<file path="config.mk">
export PLATFORM = ihp-sg13g2
export DESIGN_NAME = pwm_advanced_multiphase_bridge
export DESIGN_NICKNAME = d
export VERILOG_FILES = /design/src/rtl/pwm_advanced_multiphase_bridge.sv
export SDC_FILE = /design/constraint.sdc
export NUM_CORES = 1
export LEC_CHECK = 0
export BUFFER_PORTS_ARGS = -buffer_cell sg13g2_buf_2
export CORE_ASPECT_RATIO = 0.7
export CORE_MARGIN = 25
export CORE_UTILIZATION = 60
export CTS_BUF_LIST = sg13g2_buf_4 sg13g2_buf_8 sg13g2_buf_16
export CTS_CLUSTER_SIZE = 6
export DETAILED_ROUTE_END_ITERATION = 8
export HOLD_SLACK_MARGIN = 0.06
export PLACE_DENSITY = 0.82
export SLEW_MARGIN = 40
export SYNTH_ARGS = -nofsm -noshare
export SYNTH_HDL_FRONTEND = slang
export SYNTH_SLANG_ARGS = --single-unit
</file>
<file path="constraint.sdc">
create_clock -name clock -period 1.7 [get_ports clock]
set_clock_uncertainty 0.1 [all_clocks]
set_input_delay 0.17 -clock clock [delete_from_list [all_inputs] [get_ports clock]]
set_output_delay 0.17 -clock clock [all_outputs]
set_load 0.02 [all_outputs]
</file>
<file path="src/rtl/pwm_advanced_multiphase_bridge.sv">
// N-phase half-bridge gate generator: double-buffered edge ticks, per-leg
// dead-time state machines and a latched fault that forces every gate low.
module pwm_advanced_multiphase_bridge #(
    parameter int bitwidth          = 8,
    parameter int phase_count       = 3,
    parameter int deadtime_bitwidth = 6
) (
    input  logic                            clock,
    input  logic                            reset,
    input  logic [bitwidth-1:0]             counter_value,
    input  logic                            load_enable,
    input  logic [phase_count*bitwidth-1:0] tick_number_rising_edge,
    input  logic [phase_count*bitwidth-1:0] tick_number_falling_edge,
    input  logic [deadtime_bitwidth-1:0]    deadtime_ticks,
    input  logic [phase_count-1:0]          disable_output,
    input  logic                            fault,
    input  logic                            fault_clear,
    output logic [phase_count-1:0]          highside_output,
    output logic [phase_count-1:0]          lowside_output,
    output logic                            fault_latched,
    output logic                            load_pending
);

    localparam int TICK_W = phase_count * bitwidth;

    typedef enum logic [2:0] {
        LEG_OFF,
        LEG_HIGH,
        LEG_DT_TO_LOW,
        LEG_LOW,
        LEG_DT_TO_HIGH
    } leg_state_e;

    logic [TICK_W-1:0]            shadow_rise_q, shadow_rise_d;
    logic [TICK_W-1:0]            shadow_fall_q, shadow_fall_d;
    logic [TICK_W-1:0]            active_rise_q, active_rise_d;
    logic [TICK_W-1:0]            active_fall_q, active_fall_d;
    logic                         load_pending_q, load_pending_d;
    logic                         fault_latched_q, fault_latched_d;
    logic                         counter_zero;
    logic [deadtime_bitwidth-1:0] dt_load;

    assign counter_zero = (counter_value == '0);
    assign dt_load      = (deadtime_ticks == '0) ? deadtime_bitwidth'(1) : deadtime_ticks;

    // NOTE: every signal written here gets its hold value first, so no path
    // through the block leaves it unassigned and no latch is inferred.
    always_comb begin
        shadow_rise_d  = shadow_rise_q;
        shadow_fall_d  = shadow_fall_q;
        active_rise_d  = active_rise_q;
        active_fall_d  = active_fall_q;
        load_pending_d = load_pending_q;
        if (load_enable) begin
            shadow_rise_d = tick_number_rising_edge;
            shadow_fall_d = tick_number_falling_edge;
            if (counter_zero) begin
                active_rise_d  = tick_number_rising_edge;
                active_fall_d  = tick_number_falling_edge;
                load_pending_d = 1'b0;
            end else begin
                load_pending_d = 1'b1;
            end
        end else if (counter_zero && load_pending_q) begin
            active_rise_d  = shadow_rise_q;
            active_fall_d  = shadow_fall_q;
            load_pending_d = 1'b0;
        end
    end

    // A simultaneous clear cannot release the latch while the fault persists.
    always_comb begin
        fault_latched_d = fault_latched_q;
        if (fault) begin
            fault_latched_d = 1'b1;
        end else if (fault_clear) begin
            fault_latched_d = 1'b0;
        end
    end

    // NOTE: state registers use non-blocking assignments so every flop samples
    // the pre-edge value of its inputs regardless of statement order.
    always_ff @(posedge clock) begin
        if (reset) begin
            shadow_rise_q   <= '0;
            shadow_fall_q   <= '0;
            active_rise_q   <= '0;
            active_fall_q   <= '0;
            load_pending_q  <= 1'b0;
            fault_latched_q <= 1'b0;
        end else begin
            shadow_rise_q   <= shadow_rise_d;
            shadow_fall_q   <= shadow_fall_d;
            active_rise_q   <= active_rise_d;
            active_fall_q   <= active_fall_d;
            load_pending_q  <= load_pending_d;
            fault_latched_q <= fault_latched_d;
        end
    end

    assign fault_latched = fault_latched_q;
    assign load_pending  = load_pending_q;

    for (genvar i = 0; i < phase_count; i++) begin : g_leg
        leg_state_e                   state_q, state_d;
        logic [deadtime_bitwidth-1:0] dt_q, dt_d;
        logic                         ref_q, ref_d;
        logic                         kill;
        logic [bitwidth-1:0]          rise_tick;
        logic [bitwidth-1:0]          fall_tick;

        // Compare against the next active set so a match at counter zero
        // already sees the values being adopted in that cycle.
        assign rise_tick = active_rise_d[i*bitwidth +: bitwidth];
        assign fall_tick = active_fall_d[i*bitwidth +: bitwidth];
        assign kill      = disable_output[i] | fault | fault_latched_q;

        always_comb begin
            ref_d = ref_q;
            if (counter_value == fall_tick) begin
                ref_d = 1'b0;
            end else if (counter_value == rise_tick) begin
                ref_d = 1'b1;
            end
        end

        always_comb begin
            state_d = state_q;
            dt_d    = dt_q;
            if (kill) begin
                state_d = LEG_OFF;
                dt_d    = '0;
            end else begin
                case (state_q)
                    LEG_OFF: begin
                        state_d = ref_q ? LEG_DT_TO_HIGH : LEG_DT_TO_LOW;
                        dt_d    = dt_load;
                    end
                    LEG_HIGH: begin
                        if (!ref_q) begin
                            state_d = LEG_DT_TO_LOW;
                            dt_d    = dt_load;
                        end
                    end
                    LEG_LOW: begin
                        if (ref_q) begin
                            state_d = LEG_DT_TO_HIGH;
                            dt_d    = dt_load;
                        end
                    end
                    // Reversing mid dead-time is safe: the opposite gate never turned on.
                    LEG_DT_TO_LOW: begin
                        if (ref_q) begin
                            state_d = LEG_HIGH;
                        end else if (dt_q <= deadtime_bitwidth'(1)) begin
                            state_d = LEG_LOW;
                        end else begin
                            dt_d = dt_q - deadtime_bitwidth'(1);
                        end
                    end
                    LEG_DT_TO_HIGH: begin
                        if (!ref_q) begin
                            state_d = LEG_LOW;
                        end else if (dt_q <= deadtime_bitwidth'(1)) begin
                            state_d = LEG_HIGH;
                        end else begin
                            dt_d = dt_q - deadtime_bitwidth'(1);
                        end
                    end
                    default: begin
                        state_d = LEG_OFF;
                        dt_d    = '0;
                    end
                endcase
            end
        end

        always_ff @(posedge clock) begin
            if (reset) begin
                state_q <= LEG_OFF;
                dt_q    <= '0;
                ref_q   <= 1'b0;
            end else begin
                state_q <= state_d;
                dt_q    <= dt_d;
                ref_q   <= ref_d;
            end
        end

        assign highside_output[i] = (state_q == LEG_HIGH);
        assign lowside_output[i]  = (state_q == LEG_LOW);
    end

endmodule

</file>
==> run metrics, run 1 <==
clk root buf buf_8; worst hold path type in -> reg; Leakage 406 nW; Psw 1.51 mW; largest net degree at the start of global routing 17; DP Area 16,000 um2; Setup Viol. Count Final 1; vias in the first global route 7,739; crit path launch type flip-flop; non-filler instance count after layout 1,306; Switching Fraction 0.173; sequential-to-total area share from yosys stat 0.455; clk sinks 128; Die X 231 um; Syn Area/Cell 15.1 um2; XOR/XNOR Fraction of Synth Area 0.0568; unrepaired setup endpoints after global routing yes; max-fanout violation count 1; Iteration-0 DRC Markers 475; CP Max Fanout 8; R2R Setup Slk -0.006 ns; post-synthesis compound-gate area fraction 0.112; Slew @ Worst Pin 0.300 ns; total number of vias 7,750; Tap Count 0; WL Metal2 16,100 um; CTS clock-pin slew for the worst setup and hold paths 0.02 ns; Port Buffers 77; # DRC 0; layout cell share with drive strength beyond 1 0.139; CP Data Required Time 1.80 ns; failing checks max-fanout violations, negative setup slack; # nets final 1,378; die area 40,900 um2; clock power share 0.450; Synth Cell Area 13,800 um2; sequential share of power 0.481; worst vdd ir 14.4 mV; status complete, but fails checks; Hold Violations, Final 0; Power per Cell Area 471 nW/um2; antenna violations before repair 0; Die H 177 um; Cell variety after synth 29; post-synthesis simple-gate area fraction 0.305; Antenna Nets Post-Route 0; I/O pin total 78; design area 18,600 um2; Pre-antenna DRT Iters 5; CTS Buf Count 49; Final Worst Setup Slack -0.00620 ns; period utilization 1.00; Mapped Cells 915; top_reg_cell synth dfrbpq_1; WL Metal4 2130 um; H-Tree Depth 5; fmax 586 MHz; top post-synthesis cells by area dfrbpq_1 45%, nand2_1 6.2%, nand4_1 6.1%, xor2_1 5.5%, a21oi_1 4.2%; row count 33; Vias/cell 5.93; clk buf depth 3; WL/cell 24.7 um; kind of critical path reg -> reg; commonest non-fill, non-tap cell in the layout tiehi; Comb pwr share 0.069; commonest non-fill, non-tap cells in the layout 128 x tiehi, 127 x dfrbpq_1, 118 x buf_1; Metal3 routed WL 14,000 um; leading area contributor after synthesis dfrbpq_1; maximum capacitance violations 0; core region area 22,500 um2; Initial Util 0.613; ANT cells 0; Detailed Place HPWL 22,300 um; YS warnings 1; CTS tree built; first-pass GRT wire length 50,500 um; WL final 32,300 um; fin crit period 1.71 ns; Slew Limit Fails 0; gr ovfl total 0; dpl cells 1,188; routability cong. 0.489; Rel. slew slack 0.881; Crit. End Element flip-flop; Pint 7.24 mW; largest family of logic cells by synthesized area simple AND/OR/NAND/NOR gates; Layout area overhead 34.9%; post-synth top area share 0.455; Yosys reg bits 128; GRT Resource Usage Total 0.104; post-synthesis mux area share 0; Critical Path AT 1.81 ns; top sig layer Metal5; latest clock arrival within the worst-skew pair 0.37 ns
[logic make-up (layout without fill, tap and decap cells)]
family | after synthesis | after routing
compound gates | 157 | 157
xor+xnor | 54 | 54
buf+inv | 103 | 367
flops | 128 | 128
other cells | 1 | 128
simple gates | 472 | 472
[power by group through the flow]
stage          sequential [mW]  clock, mW  combinational (mW)
2_1_floorplan             4.22          0               0.323
3_3_place_gp              4.24          0               0.469
3_5_place_dp              4.24          0               0.480
4_1_cts                   4.21       3.94               0.575
5_1_grt                   4.21       4.10               0.654
6_report                  4.21       3.94               0.601
[area by class of cell]
cell class              instances  area (um2)
multi-input cells             683        6580
flip-flops and latches        128        6270
fillers                       835        3910
repair buffers                301        3230
clock buffers                  49        1500
tie cells                     128         929
inverters                      17        92.5
[cell usage after synthesis, types with 2 or more instances]
| cell type | count |
|---|---|
| a21o_1 | 12 |
| a21oi_1 | 64 |
| a221oi_1 | 3 |
| a22oi_1 | 31 |
| and2_1 | 22 |
| buf_1 | 60 |
| buf_16 | 2 |
| buf_2 | 7 |
| buf_4 | 11 |
| buf_8 | 6 |
| dfrbpq_1 | 128 |
| inv_1 | 17 |
| nand2_1 | 117 |
| nand2b_1 | 63 |
| nand3_1 | 29 |
| nand4_1 | 77 |
| nor2_1 | 39 |
| nor2b_1 | 61 |
| nor3_1 | 17 |
| nor4_1 | 18 |
| o21ai_1 | 47 |
| or2_1 | 23 |
| or4_1 | 3 |
| xnor2_1 | 2 |
| xor2_1 | 52 |
[what timing repair did]
item	4_1_cts	5_1_grt
hold endpoints to repair	72	0
pin swaps	5	10
setup buffers	0	8
endpoints found under the setup margin	1	4
hold buffers	61	0
gates resized for setup	3	9
[registers in the layout, summed over array words and instances, names as in the netlist]
signal and flops:
g_leg.dt_q 18, shadow_rise_q 24, active_fall_q 24, g_leg.ref_q 3, g_leg.state_q 9, active_rise_q 24
fault_latched 1, load_pending 1, shadow_fall_q 24
[worst paths after layout]
kind / startpoint / to / depth (start not counted)
worst min register to register: shadow_fall_q[13] / shadow_fall_q[13] / 2
worst min-delay path: load_enable / shadow_fall_q[9] / 4
worst max-delay path: load_pending / g_leg[1].ref_q / 10
worst max register to register: load_pending / g_leg[1].ref_q / 10
[per-stage QoR]
stage                     power (mW)  hold slack (ns)   util  setup slack, ns  TNS (ns)
after global placement          4.70            0.193  0.709          -0.0963    -0.212
after detailed placement        4.72            0.198  0.710           -0.269    -0.494
after CTS                       8.73           0.0822  0.821          0.00905         0
after global routing            8.97            0.112  0.826          -0.0957    -0.187
after floorplan                 4.55            0.165      -            0.104         0
final                           8.75            0.104  0.826         -0.00620  -0.00620
[layer usage]
metal	vias to the layer above	GRT usage
Metal3	359	0.161
Metal5	-	0
Metal2	3482	0.259
Metal1	3904	-
Metal4	5	0.00710
[critical path, cell delays in order, from the launching register on]
cell      delay, ns
dfrbpq_2       0.18
nor2b_2        0.09
buf_8          0.09
buf_8          0.09
buf_4          0.08
nand4_1        0.05
nand4_1        0.22
xor2_1         0.16
nor4_2         0.15
nand2_2        0.11
a221oi_1       0.22
(Power assumes the default switching activity.)
==> run 2: changes to the inputs <==
==> constraint.sdc (replaced) <==
create_clock -name clock -period 1.7 [get_ports clock]
set_clock_uncertainty 0.1 [all_clocks]
set_input_delay 0.51 -clock clock [delete_from_list [all_inputs] [get_ports clock]]
set_output_delay 0.51 -clock clock [all_outputs]
set_load 0.02 [all_outputs]
==> run 2 against run 1 <==
  * The flow still finishes with violations (max-fanout violations, negative setup slack)
  * Routed wire length is 5.5% higher
  * Via count is 2.4% higher
  * Design area is 1.0% lower
  * Sequential power hardly changed
  * Utilization is 0.83 points lower
  * Sequential share of layout area is 0.33 points higher
  * Critical path depth is 1 higher
  * Clock power hardly changed
  * Register-to-register slack better by 0.03 ns
  * Critical path type is now in -> reg
  * Critical endpoint is now g_leg[2].ref_q
  * Largest power group unchanged
==> run metrics, run 2 (synthesis gave the netlist of run 1 again) <==
Tot Pwr 8.72 mW (-0.34%); row count 33 (unchanged); clock power share 0.451 (about the same); Rel. slew slack 0.845 (-0.0356); fin crit period 1.80 ns (+0.0916 ns); sequential share of power 0.483 (+0.002); Finished Core Util 0.818 (-0.00830); Setup Viol. Count Final 3 (+2); Initial Util 0.613 (unchanged); GRT Resource Usage Total 0.107 (+0.00340); Slew Limit Fails 0 (unchanged); Die X 231 um (unchanged); max-fanout violation count 1 (unchanged); worst vdd ir 17.3 mV (+20%); Slew @ Worst Pin 0.389 ns (+0.0893 ns); Comb pwr share 0.066 (-0.003); # DRC 0 (unchanged); CP Data Required Time 1.82 ns (+0.02 ns); Psw 1.51 mW (-0.18%); CP Max Fanout 7 (-1); commonest non-fill, non-tap cells in the layout 139 x buf_1, 128 x dfrbpq_1, 128 x tiehi; Critical Path AT 1.92 ns (+0.11 ns); WL/cell 26.4 um (+6.8%); period utilization 1.06 (+0.0539); Leakage 419 nW (+3.1%); clk buf depth 3 (unchanged); post-place setup slack -0.451 ns (-0.182 ns); cts hold-fix bufs 0 (-100%); maximum capacitance violations 0 (unchanged); Final Worst Setup Slack -0.0978 ns (-0.0916 ns); Vias/cell 6.15 (+3.6%); core region area 22,500 um2 (unchanged); antenna violations before repair 0 (unchanged); Hold Violations, Final 0 (unchanged); latest clock arrival within the worst-skew pair 0.38 ns (about the same); ANT cells 0 (unchanged); Die H 177 um (unchanged); crit path launch type input port; die area 40,900 um2 (unchanged); Layout area overhead 33.6%; clk sinks 128 (unchanged); CTS clock-pin slew for the worst setup and hold paths 0.02 ns (about the same); H-Tree Depth 5 (unchanged); I/O pin total 78 (unchanged); layout cell share with drive strength beyond 1 0.166 (+0.0272); routability cong. 0.500 (+2.2%); Port Buffers 77 (unchanged); # nets final 1,363 (-1.1%); Antenna Nets Post-Route 0 (unchanged); CTS tree built; clk root buf buf_8; worst hold path type reg -> reg; total number of vias 7,937 (+2.4%); non-filler instance count after layout 1,291 (-1.1%); first-pass GRT wire length 51,700 um (+2.2%); failing checks max-fanout violations, negative setup slack; status complete, but fails checks; largest net degree at the start of global routing 17 (unchanged); kind of critical path in -> reg; Detailed Place HPWL 23,600 um (+5.8%); Switching Fraction 0.173 (+0.000282); Crit. End Element flip-flop; vias in the first global route 7,690 (-0.63%); Pint 7.21 mW (-0.37%); Power per Cell Area 474 nW/um2 (+0.67%); gr ovfl total 0 (unchanged); WL final 34,100 um (+5.5%); CTS Buf Count 49 (unchanged); Iteration-0 DRC Markers 635 (+34%); commonest non-fill, non-tap cell in the layout buf_1; Pre-antenna DRT Iters 5 (unchanged); unrepaired setup endpoints after global routing yes; fmax 556 MHz (-5.1%); Tap Count 0 (unchanged); dpl cells 1,214 (+2.2%)
## run 2: cell types whose count changed in the layout (fill, tap and decap cells not counted)
cell,previous run,this run
buf_2,95,98
nor2b_2,1,2
dfrbpq_1,127,128
buf_8,43,64
buf_1,118,139
dfrbpq_2,1,0
nor4_2,5,13
nor4_1,14,6
buf_16,17,18
dlygate4sd3_1,61,0
nor2b_1,60,59
## run 2: repair_timing
item	in CTS	in global routing
pin swaps	9	30
setup endpoints to repair	3	6
endpoints found under the hold margin	0	0
setup buffers	27	6
gates resized for setup	19	27
## run 2: worst max-delay path, cell delays in order
cell      delay, ns
buf_8          0.06
nor4_2         0.15
buf_2          0.16
buf_8          0.11
buf_2          0.08
nand4_1        0.14
nand4_1        0.12
xor2_1         0.10
nor4_2         0.17
nand4_1        0.13
a221oi_1       0.17
## run 2: layer usage
metal | GRT usage | wire, um
Metal5 | 0 | 30
Metal4 | 0.00517 | 2450
Metal3 | 0.171 | 15200
Metal2 | 0.264 | 16400
## run 2: power by group through the flow
stage / sequential (mW) / clock (mW) / combinational (mW)
final: 4.21 / 3.93 / 0.580
after global routing: 4.21 / 4.09 / 0.627
after floorplan: 4.22 / 0 / 0.324
after CTS: 4.21 / 3.93 / 0.543
after global placement: 4.24 / 0 / 0.504
after detailed placement: 4.24 / 0 / 0.517
## run 2: worst paths after layout
check | start | endpoint | slack, ns | cells after the start
min | shadow_fall_q[8] | shadow_fall_q[8] | 0.21 | 2
min reg2reg | shadow_fall_q[8] | shadow_fall_q[8] | 0.21 | 2
max reg2reg | load_pending | g_leg[0].ref_q | 0.02 | 10
max | counter_value[2] | g_leg[2].ref_q | -0.1 | 11
## run 2: area by class of cell
| class | instances | area, um2 |
|---|---|---|
| inverters | 17 | 92.5 |
| repair buffers | 286 | 2950 |
| fillers | 818 | 4100 |
| flip-flops and latches | 128 | 6270 |
| tie cells | 128 | 929 |
| multi-input cells | 683 | 6670 |
| clock buffers | 49 | 1500 |
## run 2: metrics by stage
stage | cell area (um2) | setup TNS (ns) | hold WS (ns)
after floorplan | 14700 | -0.547 | 0.172
after global placement | 16300 | -2.44 | 0.193
after detailed placement | 16300 | -3.37 | 0.198
after CTS | 18200 | -0.0127 | 0.184
after global routing | 18400 | -0.420 | 0.177
final | 18400 | -0.158 | 0.205
==> run 3: changes to the inputs <==
--- a/config.mk
+++ b/config.mk
@@ -10,10 +10,12 @@
 export CORE_MARGIN = 25
 export CORE_UTILIZATION = 60
 export CTS_BUF_LIST = sg13g2_buf_4 sg13g2_buf_8 sg13g2_buf_16
+export CTS_CLUSTER_DIAMETER = 50
 export CTS_CLUSTER_SIZE = 6
 export DETAILED_ROUTE_END_ITERATION = 8
 export HOLD_SLACK_MARGIN = 0.06
 export PLACE_DENSITY = 0.82
+export SETUP_SLACK_MARGIN = 0.02
 export SLEW_MARGIN = 40
 export SYNTH_ARGS = -nofsm -noshare
 export SYNTH_HDL_FRONTEND = slang
==> run 3 against run 2 <==
  * The flow still finishes with violations (max-fanout violations, negative setup slack)
  * Utilization about the same
  * Routed wire length up 0.15%
  * Sequential power about the same
  * Die area unchanged
  * Register-to-register slack worse by 0.02 ns
  * Fmax up 0.73%
  * Global-route usage unchanged
  * Critical path depth unchanged
  * Clock-buffer cell count unchanged
  * Critical endpoint unchanged
==> run metrics, run 3 (synthesis gave the netlist of run 1 again) <==
status complete, but fails checks; failing checks max-fanout violations, negative setup slack; fin crit period 1.78 ns (-0.0131 ns); busiest grt layer Metal2; # DRC 0 (unchanged); Rel. slew slack 0.838 (-0.00647); Setup Viol. Count Final 4 (+1); CP max stage delay 0.17 ns (about the same); Switching Fraction 0.174 (+0.000722); vias in the first global route 7,690 (unchanged); clk root buf buf_8; GR Util Metal2 0.264 (unchanged); antenna violations before repair 0 (unchanged); CP Data Required Time 1.82 ns (about the same); startpoint of the worst register-to-register path load_pending; fill count 822 (+0.49%); Detailed Place HPWL 23,600 um (unchanged); Initial Util 0.613 (unchanged); Hold Violations, Final 0 (unchanged); WL Metal2 16,800 um (+2.6%); Final Worst Setup Slack -0.0847 ns (+0.0131 ns); clk buf depth 3 (unchanged); kind of critical path in -> reg; CP cell instances buf_8, nor4_2, buf_2, buf_8, buf_8, nand4_1, nand4_1, xor2_1, nor4_2, nand4_1, a221oi_1; Pre-antenna DRT Iters 5 (unchanged); Hold Path Sink shadow_fall_q[8]; total number of vias 7,940 (+0.038%); worst vdd ir 17.2 mV (-0.37%); r2r worst-path depth 13 (+3); sequential share of power 0.482 (about the same); Die H 177 um (unchanged); period utilization 1.05 (-0.00769); Tot Pwr 8.73 mW (+0.11%); R2R Setup Slk 0 ns (-0.02 ns); Layout area overhead 33.6% (about the same); CP Max Fanout 7 (unchanged); Crit. End Element flip-flop; Psw 1.52 mW (+0.53%); largest net degree at the start of global routing 17 (unchanged); layout cell share with drive strength beyond 1 0.165 (-0.000647); I/O pin total 78 (unchanged); ANT cells 0 (unchanged); clk sinks 128 (unchanged); Iteration-0 DRC Markers 590 (-7.1%); Metal3 routed WL 15,200 um (+0.30%); row count 33 (unchanged); Power per Cell Area 474 nW/um2 (about the same); Port Buffers 77 (unchanged); clock power share 0.451 (about the same); Vias/cell 6.16 (+0.12%); CP Buf/Inv Count 4 (unchanged); Slew Limit Fails 0 (unchanged); unrepaired setup endpoints after global routing yes; Leakage 417 nW (-0.47%); gr ovfl total 0 (unchanged); hold path start shadow_fall_q[8]; hold depth 2 (unchanged); maximum capacitance violations 0 (unchanged); H-Tree Depth 5 (unchanged); core region area 22,500 um2 (unchanged); Crit path max-delay family simple AND/OR/NAND/NOR gates; commonest non-fill, non-tap cell in the layout buf_1; commonest non-fill, non-tap cells in the layout 139 x buf_1, 128 x dfrbpq_1, 128 x tiehi; die area 40,900 um2 (unchanged); WL/cell 26.4 um (+0.23%); Comb pwr share 0.067 (about the same); non-filler instance count after layout 1,290 (-0.077%); WL final 34,100 um (+0.15%); Critical Path AT 1.91 ns (about the same); CTS tree built; GRT Resource Usage Total 0.107 (unchanged); cts hold-fix bufs 0 (unchanged); CTS clock-pin slew for the worst setup and hold paths 0.02 ns (about the same); WL Metal4 2050 um (-16%); Metal4 Usage GRT 0.00517 (unchanged); CTS Buf Count 49 (unchanged); dpl cells 1,214 (unchanged); r2r endpoint active_rise_q[15]; Slew @ Worst Pin 0.405 ns (+0.0162 ns); worst hold path type reg -> reg; Tap Count 0 (unchanged); Pint 7.22 mW (about the same); slowest CP cell nor4_2; first-pass GRT wire length 51,700 um (unchanged); Metal3 Track Usage GR 0.171 (unchanged); Antenna Nets Post-Route 0 (unchanged); # nets final 1,362 (-0.073%); routability cong. 0.500 (unchanged); Die X 231 um (unchanged); crit path launch type input port; max-fanout violation count 1 (unchanged); fmax 560 MHz (+0.73%); latest clock arrival within the worst-skew pair 0.37 ns (about the same)
==> run 3: worst max path at each step <==
stage | from | to | slack [ns] | depth (start not counted)
final | counter_value[2] | g_leg[2].ref_q | -0.08 | 11
after global routing | counter_value[2] | g_leg[2].ref_q | -0.15 | 11
after CTS | counter_value[5] | g_leg[2].ref_q | -0.007 | 10
after detailed placement | counter_value[5] | g_leg[0].ref_q | -0.45 | 11
after global placement | counter_value[5] | g_leg[0].ref_q | -0.37 | 10
after floorplan | counter_value[4] | g_leg[2].ref_q | -0.18 | 10
==> run 3: per-layer routing <==
layer	vias up	share of wire
Metal4	2	0.060
Metal2	3664	0.49
Metal3	401	0.45
Metal1	3873	-
Metal5	-	0.000088
==> run 3: final cells by class <==
class,count,area [um2],share of cell area
clock buffer,49,1500,0.0816
multi-input combinational,683,6670,0.362
sequential,128,6270,0.340
inverter,17,92.5,0.00502
tie,128,929,0.0504
timing repair buffer,285,2960,0.161
==> run 3: worst reg2reg max path, stage by stage, from the launching register on <==
cell and delay (ns):
dfrbpq_1 0.20, nor2b_2 0.15, buf_4 0.14, buf_2 0.13
nand4_1 0.15, nand4_1 0.11, buf_1 0.08, buf_1 0.06
buf_1 0.07, buf_1 0.09, buf_1 0.08, buf_1 0.07
buf_1 0.07, nor2b_2 0.09
==> run 3: what timing repair did <==
item | in CTS | in global routing
setup buffers | 27 | 4
resized for setup | 19 | 26
endpoints found under the setup margin | 3 | 9
pin swaps | 10 | 28
==> run 3: power by group through the flow <==
stage	logic (mW)	clock network, mW	registers, mW
after global routing	0.630	4.09	4.21
after detailed placement	0.517	0	4.24
after CTS	0.543	3.93	4.21
after floorplan	0.324	0	4.22
final	0.581	3.94	4.21
after global placement	0.504	0	4.24
==> run 3: through the flow <==
step           utilization  setup TNS (ns)  hold WS, ns  setup slack (ns)  cell area, um2
4_1_cts              0.809         -0.0127        0.184          -0.00704           18200
3_3_place_gp         0.724           -2.44        0.193            -0.372           16300
6_report             0.818          -0.231        0.205           -0.0847           18400
5_1_grt              0.818          -0.451        0.180            -0.150           18400
2_1_floorplan            -          -0.547        0.172            -0.184           14700
3_5_place_dp         0.724           -3.37        0.198            -0.451           16300
